Note: the PDK is modified. The flow below ran on ASAP7 with modified .lib files, in which the cells' delays, pin capacitances and power were randomly rescaled. The results are therefore not those of the original ASAP7. The other PDK files (.lef, .gds, wire RC) are unchanged.

### src/rtl/mem_arbiter.sv
// mem_arbiter: shares the single-port RAM between instruction fetch and the
// load/store port. Data has fixed priority. A saturating starvation counter
// forces a fetch grant once data has won STARVE_LIMIT times in a row while
// fetch was waiting. Every access is an issue cycle followed by a response cycle.
module mem_arbiter #(
    parameter int ADDR_W       = 10,
    parameter int STARVE_LIMIT = 4
) (
    input  logic              clk,
    input  logic              rst,
    input  logic              inst_req,
    input  logic [31:0]       inst_addr,
    output logic [31:0]       inst_rdata,
    output logic              inst_ack,
    input  logic              data_req,
    input  logic              data_we,
    input  logic [31:0]       data_addr,
    input  logic [3:0]        data_sel,
    input  logic [31:0]       data_wdata,
    output logic [31:0]       data_rdata,
    output logic              data_ack,
    output logic              stall_req,
    output logic              ram_ce,
    output logic              ram_we,
    output logic [ADDR_W-1:0] ram_addr,
    output logic [3:0]        ram_sel,
    output logic [31:0]       ram_wdata,
    input  logic [31:0]       ram_rdata
);

    localparam int              CNT_W = $clog2(STARVE_LIMIT + 1);
    localparam logic [CNT_W-1:0] LIMIT = CNT_W'(STARVE_LIMIT);

    typedef enum logic [1:0] {
        IDLE   = 2'd0,
        W_DATA = 2'd1,
        W_INST = 2'd2
    } state_t;

    state_t           state_q, state_d;
    logic [CNT_W-1:0] starve_cnt_q, starve_cnt_d;

    // Byte-offset and high address bits never reach the word-addressed RAM.
    logic unused_addr_bits;
    assign unused_addr_bits = ^{inst_addr[31:ADDR_W+2], inst_addr[1:0],
                                data_addr[31:ADDR_W+2], data_addr[1:0]};

    // State and starvation counter registers.
    always_ff @(posedge clk) begin
        if (rst) begin
            state_q      <= IDLE;
            starve_cnt_q <= '0;
        end else begin
            state_q      <= state_d;
            starve_cnt_q <= starve_cnt_d;
        end
    end

    // Grant decision, RAM drive, response decode and stall request.
    always_comb begin
        state_d      = state_q;
        starve_cnt_d = starve_cnt_q;
        ram_ce       = 1'b0;
        ram_we       = 1'b0;
        ram_addr     = '0;
        ram_sel      = 4'h0;
        ram_wdata    = 32'h0;
        inst_ack     = 1'b0;
        inst_rdata   = 32'h0;
        data_ack     = 1'b0;
        data_rdata   = 32'h0;
        stall_req    = 1'b0;

        if (!rst) begin
            unique case (state_q)
                IDLE: begin
                    // Data wins unless fetch has been passed over LIMIT times.
                    if (data_req && (!inst_req || starve_cnt_q < LIMIT)) begin
                        ram_ce    = 1'b1;
                        ram_we    = data_we;
                        ram_addr  = data_addr[ADDR_W+1:2];
                        ram_sel   = data_sel;
                        ram_wdata = data_wdata;
                        state_d   = W_DATA;
                        if (!inst_req)
                            starve_cnt_d = '0;
                        else if (starve_cnt_q != LIMIT)
                            starve_cnt_d = starve_cnt_q + 1'b1;
                    end else if (inst_req) begin
                        ram_ce       = 1'b1;
                        ram_sel      = 4'hF;
                        ram_addr     = inst_addr[ADDR_W+1:2];
                        state_d      = W_INST;
                        starve_cnt_d = '0;
                    end else begin
                        starve_cnt_d = '0;
                    end
                end
                W_DATA: begin
                    data_ack   = 1'b1;
                    data_rdata = ram_rdata;
                    state_d    = IDLE;
                end
                W_INST: begin
                    inst_ack   = 1'b1;
                    inst_rdata = ram_rdata;
                    state_d    = IDLE;
                end
                default: state_d = IDLE;
            endcase

            stall_req = (inst_req & ~inst_ack) | (data_req & ~data_ack);
        end
    end

endmodule

### config.mk
export PLATFORM = asap7
export DESIGN_NAME = mem_arbiter
export DESIGN_NICKNAME = d
export VERILOG_FILES = /design/src/rtl/mem_arbiter.sv
export SDC_FILE = /design/constraint.sdc
export NUM_CORES = 1
export LEC_CHECK = 0
export BUFFER_PORTS_ARGS = -buffer_cell BUFx2_ASAP7_75t_R
export CORE_MARGIN = 2.5
export CORE_UTILIZATION = 30
export CORNER = WC
export CTS_CLUSTER_SIZE = 10
export DETAILED_ROUTE_END_ITERATION = 10
export PLACE_DENSITY = 0.8
export RECOVER_POWER = 25
export SETUP_SLACK_MARGIN = 5.0
export SLEW_MARGIN = 30
export SYNTH_ARGS = -nofsm -noshare
export SYNTH_HDL_FRONTEND = slang
export SYNTH_SLANG_ARGS = --single-unit
export WC_NLDM_LIB_FILES = /design/modified/asap7sc7p5t_AO_RVT_SS_nldm_211120.lib /design/modified/asap7sc7p5t_INVBUF_RVT_SS_nldm_220122.lib /design/modified/asap7sc7p5t_OA_RVT_SS_nldm_211120.lib /design/modified/asap7sc7p5t_SIMPLE_RVT_SS_nldm_211120.lib /design/modified/asap7sc7p5t_SEQ_RVT_SS_nldm_220123.lib
### constraint.sdc
# times in ps, capacitances in fF
create_clock -name clk -period 347 [get_ports clk]
set_clock_uncertainty 20 [all_clocks]
set_input_delay 69.4 -clock clk [delete_from_list [all_inputs] [get_ports clk]]
set_output_delay 69.4 -clock clk [all_outputs]
set_load 2 [all_outputs]
### asap7_excerpts/config.mk
# Excerpt of asap7/config.mk
# A value set with ?= is a default, which the design's own settings replace.
export DONT_USE_CELLS          = *x1p*_ASAP7* *xp*_ASAP7*
export DONT_USE_CELLS          += SDF* ICG*
export IO_PLACER_H             ?= M4
export IO_PLACER_V             ?= M5
export MIN_ROUTING_LAYER       ?= M2
export MIN_CLK_ROUTING_LAYER   ?= M4
export MAX_ROUTING_LAYER       ?= M7
### asap7_excerpts/tech.lef
# Excerpt of asap7/lef/asap7_tech_1x_201209.lef
LAYER M1
  TYPE ROUTING ;
  DIRECTION VERTICAL ;
  PITCH 0.036 ;
  WIDTH 0.018 ;
END M1
LAYER M2
  TYPE ROUTING ;
  DIRECTION HORIZONTAL ;
  WIDTH 0.018 ;
  PITCH 0.045 0.036 ;
END M2
LAYER M3
  TYPE ROUTING ;
  DIRECTION VERTICAL ;
  PITCH 0.036 ;
  WIDTH 0.018 ;
END M3
LAYER M4
  TYPE ROUTING ;
  DIRECTION HORIZONTAL ;
  PITCH 0.048 ;
  WIDTH 0.024 ;
END M4
LAYER M5
  TYPE ROUTING ;
  DIRECTION VERTICAL ;
  PITCH 0.048 ;
  WIDTH 0.024 ;
END M5
LAYER M6
  TYPE ROUTING ;
  DIRECTION HORIZONTAL ;
  PITCH 0.064 ;
  WIDTH 0.032 ;
END M6
LAYER M7
  TYPE ROUTING ;
  DIRECTION VERTICAL ;
  PITCH 0.064 ;
  WIDTH 0.032 ;
  TYPE ROUTING ;
  DIRECTION VERTICAL ;
END M7
# Excerpt of asap7/lef/asap7sc7p5t_28_R_1x_220121a.lef
SITE asap7sc7p5t
  CLASS CORE ;
  SIZE 0.054 BY 0.270 ;
END asap7sc7p5t
### asap7_excerpts/setRC.tcl
# Excerpt of asap7/setRC.tcl
# kohm/um and fF/um, for estimates until the routed wires are extracted.
set_layer_rc -layer M2 -resistance 4.62311E-02 -capacitance 1.84542E-01
set_layer_rc -layer M3 -resistance 3.63251E-02 -capacitance 1.53955E-01
set_layer_rc -layer M4 -resistance 2.03083E-02 -capacitance 1.89434E-01
set_layer_rc -layer M5 -resistance 1.93005E-02 -capacitance 1.71593E-01
set_layer_rc -layer M6 -resistance 1.18619E-02 -capacitance 1.76146E-01
set_layer_rc -layer M7 -resistance 1.25311E-02 -capacitance 1.47030E-01
set_wire_rc -signal -resistance 3.23151E-02 -capacitance 1.73323E-01
set_wire_rc -clock -resistance 5.13971E-02 -capacitance 1.44549E-01
### asap7_excerpts/modified/cells.lib
/* Modified .lib (not the original ASAP7 values) */
/* Excerpt of the modified library that the flow read. It holds, for a selection of cell families,
   the type with the most total area after synthesis. Some cells of the worst setup path after
   layout are included. Delay tables are given for some arcs of that path, cut to the rows and
   columns near its slews and loads. Further tables are examples, with their first few index points
   only. All files have the units and conditions of the first. Everything else is left out. */
/* /design/modified/asap7sc7p5t_AO_RVT_SS_nldm_211120.lib (modified) */
library (asap7sc7p5t_AO_RVT_SS_nldm_211120) {
  delay_model : table_lookup;
  capacitive_load_unit (1,ff);
  leakage_power_unit : "1pW";
  time_unit : "1ps";
  voltage_unit : "1V";
  input_threshold_pct_fall : 50;
  input_threshold_pct_rise : 50;
  nom_voltage : 0.63;
  output_threshold_pct_fall : 50;
  output_threshold_pct_rise : 50;
  slew_lower_threshold_pct_fall : 10;
  slew_lower_threshold_pct_rise : 10;
  slew_upper_threshold_pct_fall : 90;
  slew_upper_threshold_pct_rise : 90;
  lu_table_template (delay_template_7x7_x1) {
    variable_1 : input_net_transition;
    variable_2 : total_output_net_capacitance;
  }
  cell (AO21x1_ASAP7_75t_R) {
    area : 0.08748;
    leakage_power () {
      value : 1372.19;
    }
    pin (Y) {
      direction : output;
      function : "(A1 * A2) + (B)";
      timing () {
        related_pin : "A1";
        timing_sense : positive_unate;
        timing_type : combinational;
        cell_rise (delay_template_7x7_x1) {
          index_1 ("5, 10, 20");
          index_2 ("0.72, 1.44");
          values ( \
            "20.8508, 25.2878", \
            "21.9178, 26.3574", \
            "23.9816, 28.3921" \
          );
        }
      }
    }
    pin (A1) {
      direction : input;
      capacitance : 0.493926;
    }
    pin (A2) {
      direction : input;
      capacitance : 0.507122;
    }
    pin (B) {
      direction : input;
      capacitance : 0.507975;
    }
  }
}
/* /design/modified/asap7sc7p5t_INVBUF_RVT_SS_nldm_220122.lib (modified) */
library (asap7sc7p5t_INVBUF_RVT_SS_nldm_211120) {
  lu_table_template (delay_template_7x7_x1) {
    variable_1 : input_net_transition;
    variable_2 : total_output_net_capacitance;
  }
  cell (BUFx2_ASAP7_75t_R) {
    area : 0.0729;
    leakage_power () {
      value : 2112.21;
    }
    pin (Y) {
      direction : output;
      function : "A";
      timing () {
        related_pin : "A";
        timing_sense : positive_unate;
        timing_type : combinational;
        cell_fall (delay_template_7x7_x1) {
          index_1 ("5, 10, 20");
          index_2 ("1.44, 2.88, 5.76");
          values ( \
            "24.3674, 28.4568, 35.4085", \
            "25.8211, 29.8975, 36.859", \
            "29.0034, 33.0942, 40.0463" \
          );
        }
      }
    }
    pin (A) {
      direction : input;
      capacitance : 0.622995;
    }
  }
  cell (BUFx6f_ASAP7_75t_R) {
    area : 0.1458;
    pin (Y) {
      direction : output;
      function : "A";
      timing () {
        related_pin : "A";
        timing_sense : positive_unate;
        timing_type : combinational;
        cell_fall (delay_template_7x7_x1) {
          index_1 ("40, 80");
          index_2 ("2.88, 5.76");
          values ( \
            "31.4061, 34.4047", \
            "40.3222, 43.5462" \
          );
        }
      }
    }
    pin (A) {
      direction : input;
      capacitance : 1.37667;
    }
  }
  cell (INVx1_ASAP7_75t_R) {
    area : 0.04374;
    leakage_power () {
      value : 714.23;
    }
    pin (Y) {
      direction : output;
      function : "!A";
      timing () {
        related_pin : "A";
        timing_sense : negative_unate;
        timing_type : combinational;
        cell_rise (delay_template_7x7_x1) {
          index_1 ("5, 10, 20");
          index_2 ("0.72, 1.44, 2.88");
          values ( \
            "6.7565, 9.94384, 16.2375", \
            "7.95974, 11.1691, 17.4699", \
            "10.3428, 13.6196, 19.9346" \
          );
        }
      }
    }
    pin (A) {
      direction : input;
      capacitance : 0.648218;
    }
  }
}
/* /design/modified/asap7sc7p5t_OA_RVT_SS_nldm_211120.lib (modified) */
library (asap7sc7p5t_OA_RVT_SS_nldm_211120) {
  lu_table_template (delay_template_7x7_x1) {
    variable_1 : input_net_transition;
    variable_2 : total_output_net_capacitance;
  }
  power_lut_template (power_template_7x7_x1) {
    variable_1 : input_transition_time;
    variable_2 : total_output_net_capacitance;
  }
  cell (OA211x2_ASAP7_75t_R) {
    area : 0.11664;
    leakage_power () {
      value : 1638.65;
    }
    pin (Y) {
      direction : output;
      function : "(A1 * B * C) + (A2 * B * C)";
      internal_power () {
        related_pin : "C";
        when : "(!A1 * A2 * B)";
        rise_power (power_template_7x7_x1) {
          index_1 ("5, 10, 20");
          index_2 ("1.44, 2.88");
          values ( \
            "0.144204, 0.147983", \
            "0.143526, 0.147316", \
            "0.142332, 0.146423" \
          );
        }
      }
    }
    pin (A1) {
      direction : input;
      capacitance : 0.452518;
    }
    pin (A2) {
      direction : input;
      capacitance : 0.481403;
    }
    pin (B) {
      direction : input;
      capacitance : 0.364942;
    }
    pin (C) {
      direction : input;
      capacitance : 0.375156;
    }
  }
  cell (OA21x2_ASAP7_75t_R) {
    area : 0.10206;
    pin (Y) {
      direction : output;
      function : "(A1 * B) + (A2 * B)";
      timing () {
        related_pin : "A2";
        timing_sense : positive_unate;
        timing_type : combinational;
        cell_fall (delay_template_7x7_x1) {
          index_1 ("10, 20");
          index_2 ("2.88, 5.76, 11.52");
          values ( \
            "28.2518, 33.9865, 43.9746", \
            "30.0606, 35.7913, 45.7932" \
          );
        }
      }
    }
    pin (A1) {
      direction : input;
      capacitance : 0.513005;
    }
    pin (A2) {
      direction : input;
      capacitance : 0.542924;
    }
    pin (B) {
      direction : input;
      capacitance : 0.531608;
    }
  }
}
/* /design/modified/asap7sc7p5t_SIMPLE_RVT_SS_nldm_211120.lib (modified) */
library (asap7sc7p5t_SIMPLE_RVT_SS_nldm_211120) {
  lu_table_template (delay_template_7x7_x1) {
    variable_1 : input_net_transition;
    variable_2 : total_output_net_capacitance;
  }
  power_lut_template (power_template_7x7_x1) {
    variable_1 : input_transition_time;
    variable_2 : total_output_net_capacitance;
  }
  cell (AND2x2_ASAP7_75t_R) {
    area : 0.08748;
    leakage_power () {
      value : 2100.37;
    }
    pin (Y) {
      direction : output;
      function : "(A * B)";
      internal_power () {
        related_pin : "B";
        rise_power (power_template_7x7_x1) {
          index_1 ("5, 10");
          index_2 ("1.44, 2.88");
          values ( \
            "0.131906, 0.137653", \
            "0.130292, 0.135659" \
          );
        }
      }
    }
    pin (A) {
      direction : input;
      capacitance : 0.469871;
    }
    pin (B) {
      direction : input;
      capacitance : 0.514907;
    }
  }
  cell (AND3x2_ASAP7_75t_R) {
    area : 0.10206;
    pin (Y) {
      direction : output;
      function : "(A * B * C)";
      timing () {
        related_pin : "C";
        timing_sense : positive_unate;
        timing_type : combinational;
        cell_fall (delay_template_7x7_x1) {
          index_1 ("20, 40");
          index_2 ("1.44, 2.88");
          values ( \
            "20.5872, 23.5016", \
            "25.1337, 28.0425" \
          );
        }
      }
    }
    pin (A) {
      direction : input;
      capacitance : 0.575471;
    }
    pin (B) {
      direction : input;
      capacitance : 0.534956;
    }
    pin (C) {
      direction : input;
      capacitance : 0.569333;
    }
  }
  cell (NAND2x1_ASAP7_75t_R) {
    area : 0.08748;
    leakage_power () {
      value : 571.144;
    }
    pin (Y) {
      direction : output;
      function : "(!A) + (!B)";
      timing () {
        related_pin : "A";
        timing_sense : negative_unate;
        timing_type : combinational;
        cell_rise (delay_template_7x7_x1) {
          index_1 ("5, 10, 20");
          index_2 ("0.72, 1.44");
          values ( \
            "13.1337, 17.2982", \
            "14.5763, 18.7766", \
            "17.6803, 21.8551" \
          );
        }
      }
    }
    pin (A) {
      direction : input;
      capacitance : 1.01739;
    }
    pin (B) {
      direction : input;
      capacitance : 1.01689;
    }
  }
  cell (OR2x2_ASAP7_75t_R) {
    area : 0.08748;
    leakage_power () {
      value : 2024.85;
    }
    pin (Y) {
      direction : output;
      function : "(A) + (B)";
      timing () {
        related_pin : "A";
        timing_sense : positive_unate;
        timing_type : combinational;
        cell_rise (delay_template_7x7_x1) {
          index_1 ("5, 10, 20");
          index_2 ("1.44, 2.88, 5.76");
          values ( \
            "20.6737, 24.8789, 32.49", \
            "22.166, 26.3673, 34.0023", \
            "24.9938, 29.1842, 36.8009" \
          );
        }
      }
    }
    pin (A) {
      direction : input;
      capacitance : 0.510877;
    }
    pin (B) {
      direction : input;
      capacitance : 0.525767;
    }
  }
}
/* /design/modified/asap7sc7p5t_SEQ_RVT_SS_nldm_220123.lib (modified) */
library (asap7sc7p5t_SEQ_RVT_SS_nldm_220123) {
  lu_table_template (delay_template_7x7) {
    variable_1 : input_net_transition;
    variable_2 : total_output_net_capacitance;
  }
  power_lut_template (passive_power_template_7x1) {
    variable_1 : input_transition_time;
  }
  cell (DFFHQNx1_ASAP7_75t_R) {
    area : 0.2916;
    leakage_power () {
      value : 2959.35;
    }
    pin (QN) {
      direction : output;
      function : "IQN";
    }
    pin (CLK) {
      direction : input;
      capacitance : 0.41984;
      internal_power () {
        when : "(!D * !QN)";
        fall_power (passive_power_template_7x1) {
          index_1 ("5, 10");
          values ( \
            "0.482893, 0.480643" \
          );
        }
      }
    }
    pin (D) {
      direction : input;
      capacitance : 0.493242;
    }
    ff (IQN,IQNN) {
      clocked_on : "CLK";
      next_state : "!D";
    }
  }
  cell (DFFHQNx2_ASAP7_75t_R) {
    area : 0.30618;
    pin (QN) {
      direction : output;
      function : "IQN";
      timing () {
        related_pin : "CLK";
        timing_sense : non_unate;
        timing_type : rising_edge;
        cell_fall (delay_template_7x7) {
          index_1 ("5, 10, 20");
          index_2 ("1.44, 2.88, 5.76");
          values ( \
            "57.7737, 64.0494, 73.8104", \
            "59.0426, 65.2865, 75.0961", \
            "61.3784, 67.6639, 77.4246" \
          );
        }
      }
    }
    pin (CLK) {
      direction : input;
      capacitance : 0.42128;
    }
    pin (D) {
      direction : input;
      capacitance : 0.493575;
    }
    ff (IQN,IQNN) {
      clocked_on : "CLK";
      next_state : "!D";
    }
  }
}
The following results are with the modified .lib, not the original.
[Use of the excerpt's cells after synthesis]
Cells by type
  AND2x2: count 67, area 5.861 um^2
  AND3x2: count 29, area 2.960 um^2
  OA211x2: count 21, area 2.449 um^2
  OA21x2: count 20, area 2.041 um^2
  DFFHQNx1: count 5, area 1.458 um^2
  BUFx2: count 14, area 1.021 um^2
  INVx1: count 7, area 0.306 um^2
  BUFx6f: count 1, area 0.146 um^2
  AO21x1: count 1, area 0.087 um^2
  NAND2x1: count 1, area 0.087 um^2
  OR2x2: count 1, area 0.087 um^2
  other types (9): count 23, area 2.785 um^2
  total: count 190, area 19.289 um^2

[Worst setup path after layout, arc by arc]
Extracted parasitics: loads include the wires, and delays are computed at the effective capacitance, not at the whole load.
Start of the path
  path kind: register -> output
  clock arrival at the launching flip-flop: 47.8 ps
Arcs
  DFFHQNx2: pins CLK->QN, edges rise->fall, wire delay to the input 0.0 ps, slew at the input 18.0 ps, fanout 5, load 5.69 fF, arc delay 76.4 ps
  BUFx6f: pins A->Y, edges fall->fall, wire delay to the input 0.7 ps, slew at the input 42.9 ps, fanout 6, load 4.35 fF, arc delay 33.4 ps
  OA21x2: pins A2->Y, edges fall->fall, wire delay to the input 0.4 ps, slew at the input 14.1 ps, fanout 9, load 6.97 fF, arc delay 35.9 ps
  AND3x2: pins C->Y, edges fall->fall, wire delay to the input 1.8 ps, slew at the input 32.1 ps, fanout 1, load 0.79 fF, arc delay 22.0 ps
  BUFx2: pins A->Y, edges fall->fall, wire delay to the input 0.1 ps, slew at the input 7.0 ps, fanout 1, load 2.84 fF, arc delay 28.7 ps
End of the path
  arrival time: 247.7 ps
  data required time: 257.6 ps
  path slack: 9.9 ps

The following results are with the modified .lib, not the original.
==> flow_summary.yaml <==
clock_tree:
  cts_buffers: 3
  cts_tree: "done"
  cts_root_buffer: "BUFx2"
  clock-sinks: 5
  clock_path_buffers: 2
  clock_latency_ps: 48
  cts.clk_slew.worst_paths_ps: 18
  htree_levels: 1
timing:
  holdWs_ps: 33.3
  worst_pin_slew_ps: 57.8
  finalSetupViolCount: 0
  final_max_slew_viol_count: 0
  final-hold-violation-count: 0
  fmax_mhz: 2970
  rsz0062_at_grt: "yes"
  post-route-period-util_pct: 97.1
  setup_ws_ps: 9.90
  slew_headroom_pct: 81.9
  period_minus_slack_ps: 337
worst_setup_path:
  critPathLaunch: "starve_cnt_q[2]"
  cp-end-kind: "output port"
  critPathKind: "flip-flop to output port"
  worstPathMaxFanout: 9
  crit_required_ps: 258
  worstReg2RegStart: "state_q[1]"
  arrival_ps: 248
  cp-start-kind: "flip-flop"
synthesis:
  syn_area_um2: 19.3
  syn-instance-count: 190
  syn_nets: 327
  seq_area_frac_synth_pct: 7.56
  synth_cell_types: 20
  avgSynthCellArea_um2: 0.102
  synth-warning-count: 1
  synth-seq-cells: 5
pwr:
  leakagePower_nw: 753
  swShare_pct: 34.3
  pwr-share-clk_pct: 16.4
  p_per_area_mw_per_mm2: 2720
  seqPwrFrac_pct: 15.4
  combPwrFrac_pct: 68.2
  internal-power_mw: 0.0655
  switchingPower_mw: 0.0346
  ir_worst_vdd_mv: 1.03
layout:
  instances_no_fill: 453
  diodes: 0
  syn_to_final_growth_pct: 92.1
  fin_util_pct: 61.8
  layout-drive-gt1-share_pct: 94.0
  num-fill-cells: 321
  fin_nets: 535
detailed_routing:
  vias: 2691
  drt-vias-per-instance: 5.94
  ant_nets: 0
  wl_um: 1150
  drtIter0Drc: 70
  wl_per_cell_um: 2.54
  drc: 0
  drt_first_pass_iters: 3
global_route:
  grt_pass1_wl_um: 1530
  grt_pass1_vias: 2529
  grt_max_degree: 35
  gr-usage-all-layers_pct: 7.35
  grt-ovfl-total: 0
floorplan:
  core_um2: 60.0
  die_h_um: 13.0
  num_rows: 28
  start_util_pct: 32.1
  die_w_um: 13.0
  ios: 252
  dieArea_um2: 169
run:
  drv_cap: 0
placed_design:
  gp_congestion: 0.520
  dp_cells: 442
  pre_cts_ws_ps: 10.8
  hpwlAfterDp_um: 1010
  portBuffers: 207
status:
  status: "finished clean"
min_path:
  worstHoldStart: "rst"
  hp-class: "primary input to flip-flop"
-- final timing paths --
kind | to | slack (ps) | depth (start not counted)
setup / recovery | ram_wdata[4] | 10 | 4
hold / removal | starve_cnt_q[2] | 33 | 3
setup reg to reg | starve_cnt_q[1] | 126 | 5
hold reg to reg | starve_cnt_q[0] | 61 | 2
-- cells in the mapped netlist --
library cell,count,area (um2)
BUFx10,1,0.204
INVx2,1,0.0583
DFFHQNx1,5,1.46
AND2x2,67,5.86
BUFx5,2,0.233
AND3x1,9,0.787
BUFx12f,3,0.787
NAND2x1,1,0.0875
AND4x1,3,0.306
BUFx2,14,1.02
OA211x2,21,2.45
OR2x2,1,0.0875
INVx1,7,0.306
AO21x1,1,0.0875
BUFx6f,1,0.146
OR3x1,1,0.0875
BUFx3,1,0.0875
OA21x2,20,2.04
AND5x1,2,0.233
AND3x2,29,2.96
-- registers in the layout, summed over array words and instances, names as in the netlist --
signal and cells:
state_q 2, starve_cnt_q 3
-- power groups by stage --
stage                     Combinational (mW)  Sequential [mW]  Clock, mW
after floorplan                       0.0362           0.0162          0
after global placement                0.0637           0.0159          0
after detailed placement              0.0644           0.0159          0
after CTS                             0.0645           0.0155     0.0167
after global routing                  0.0720           0.0156     0.0175
final                                 0.0688           0.0155     0.0165
-- cells in the final DEF (no fill, tap or decap), types with 3 or more instances in the layout --
cell      netlist  routed
AND3x2         29      30
OA211x2        21      21
AND3x1          9       8
INVx2           1       3
BUFx2          14     161
AND4x1          3       3
DFFHQNx1        5       4
INVx1           7       5
OA21x2         20      23
BUFx3           1      59
AND2x2         67      65
-- repair_timing --
action	4_1_cts	5_1_grt
cloned	0	3
hold endpoints to repair	0	0
pin swaps	0	7
setup buffers	0	4
gates resized for setup	0	74
hold buffers	0	0
endpoints found under the setup margin	37	112
-- worst max-delay path: stages, from the launching register on --
cell and delay, ps:
DFFHQNx2 76, BUFx6f 33, OA21x2 36, AND3x2 22, BUFx2 29
-- final cells by class --
type	count	area, um2	area share (%)
Sequential cell	5	1.47	3.97
Timing Repair Buffer	222	17.8	48.1
Clock buffer	4	0.292	0.787
Inverter	8	0.394	1.06
Multi-Input combinational cell	158	15.4	41.7
Tap cell	56	1.63	4.41
-- kinds of logic after synthesis --
family | after synthesis | synth area share [%]
flops | 5 | 7.56
buf+inv | 30 | 14.7
simple gates | 113 | 54.0
compound gates | 42 | 23.7
-- metrics by stage --
step | TNS, ps | total power [mW] | instance area (um2)
final | 0 | 0.101 | 37.1
after global routing | 0 | 0.105 | 37.1
after CTS | -160 | 0.0967 | 34.9
after detailed placement | 0 | 0.0803 | 34.6
after global placement | 0 | 0.0796 | 34.6
after floorplan | 0 | 0.0523 | 19.3
-- per-layer routing --
layer  routed length (um)  track usage (%)  vias up
M1                      -                -     1073
M2                    350             12.6     1255
M3                    369             10.5      277
M4                    280             8.82       86
M5                    151             5.49        0
M6                      0                0        0
M7                      0                0        -
Power figures use the tool's default switching activity.
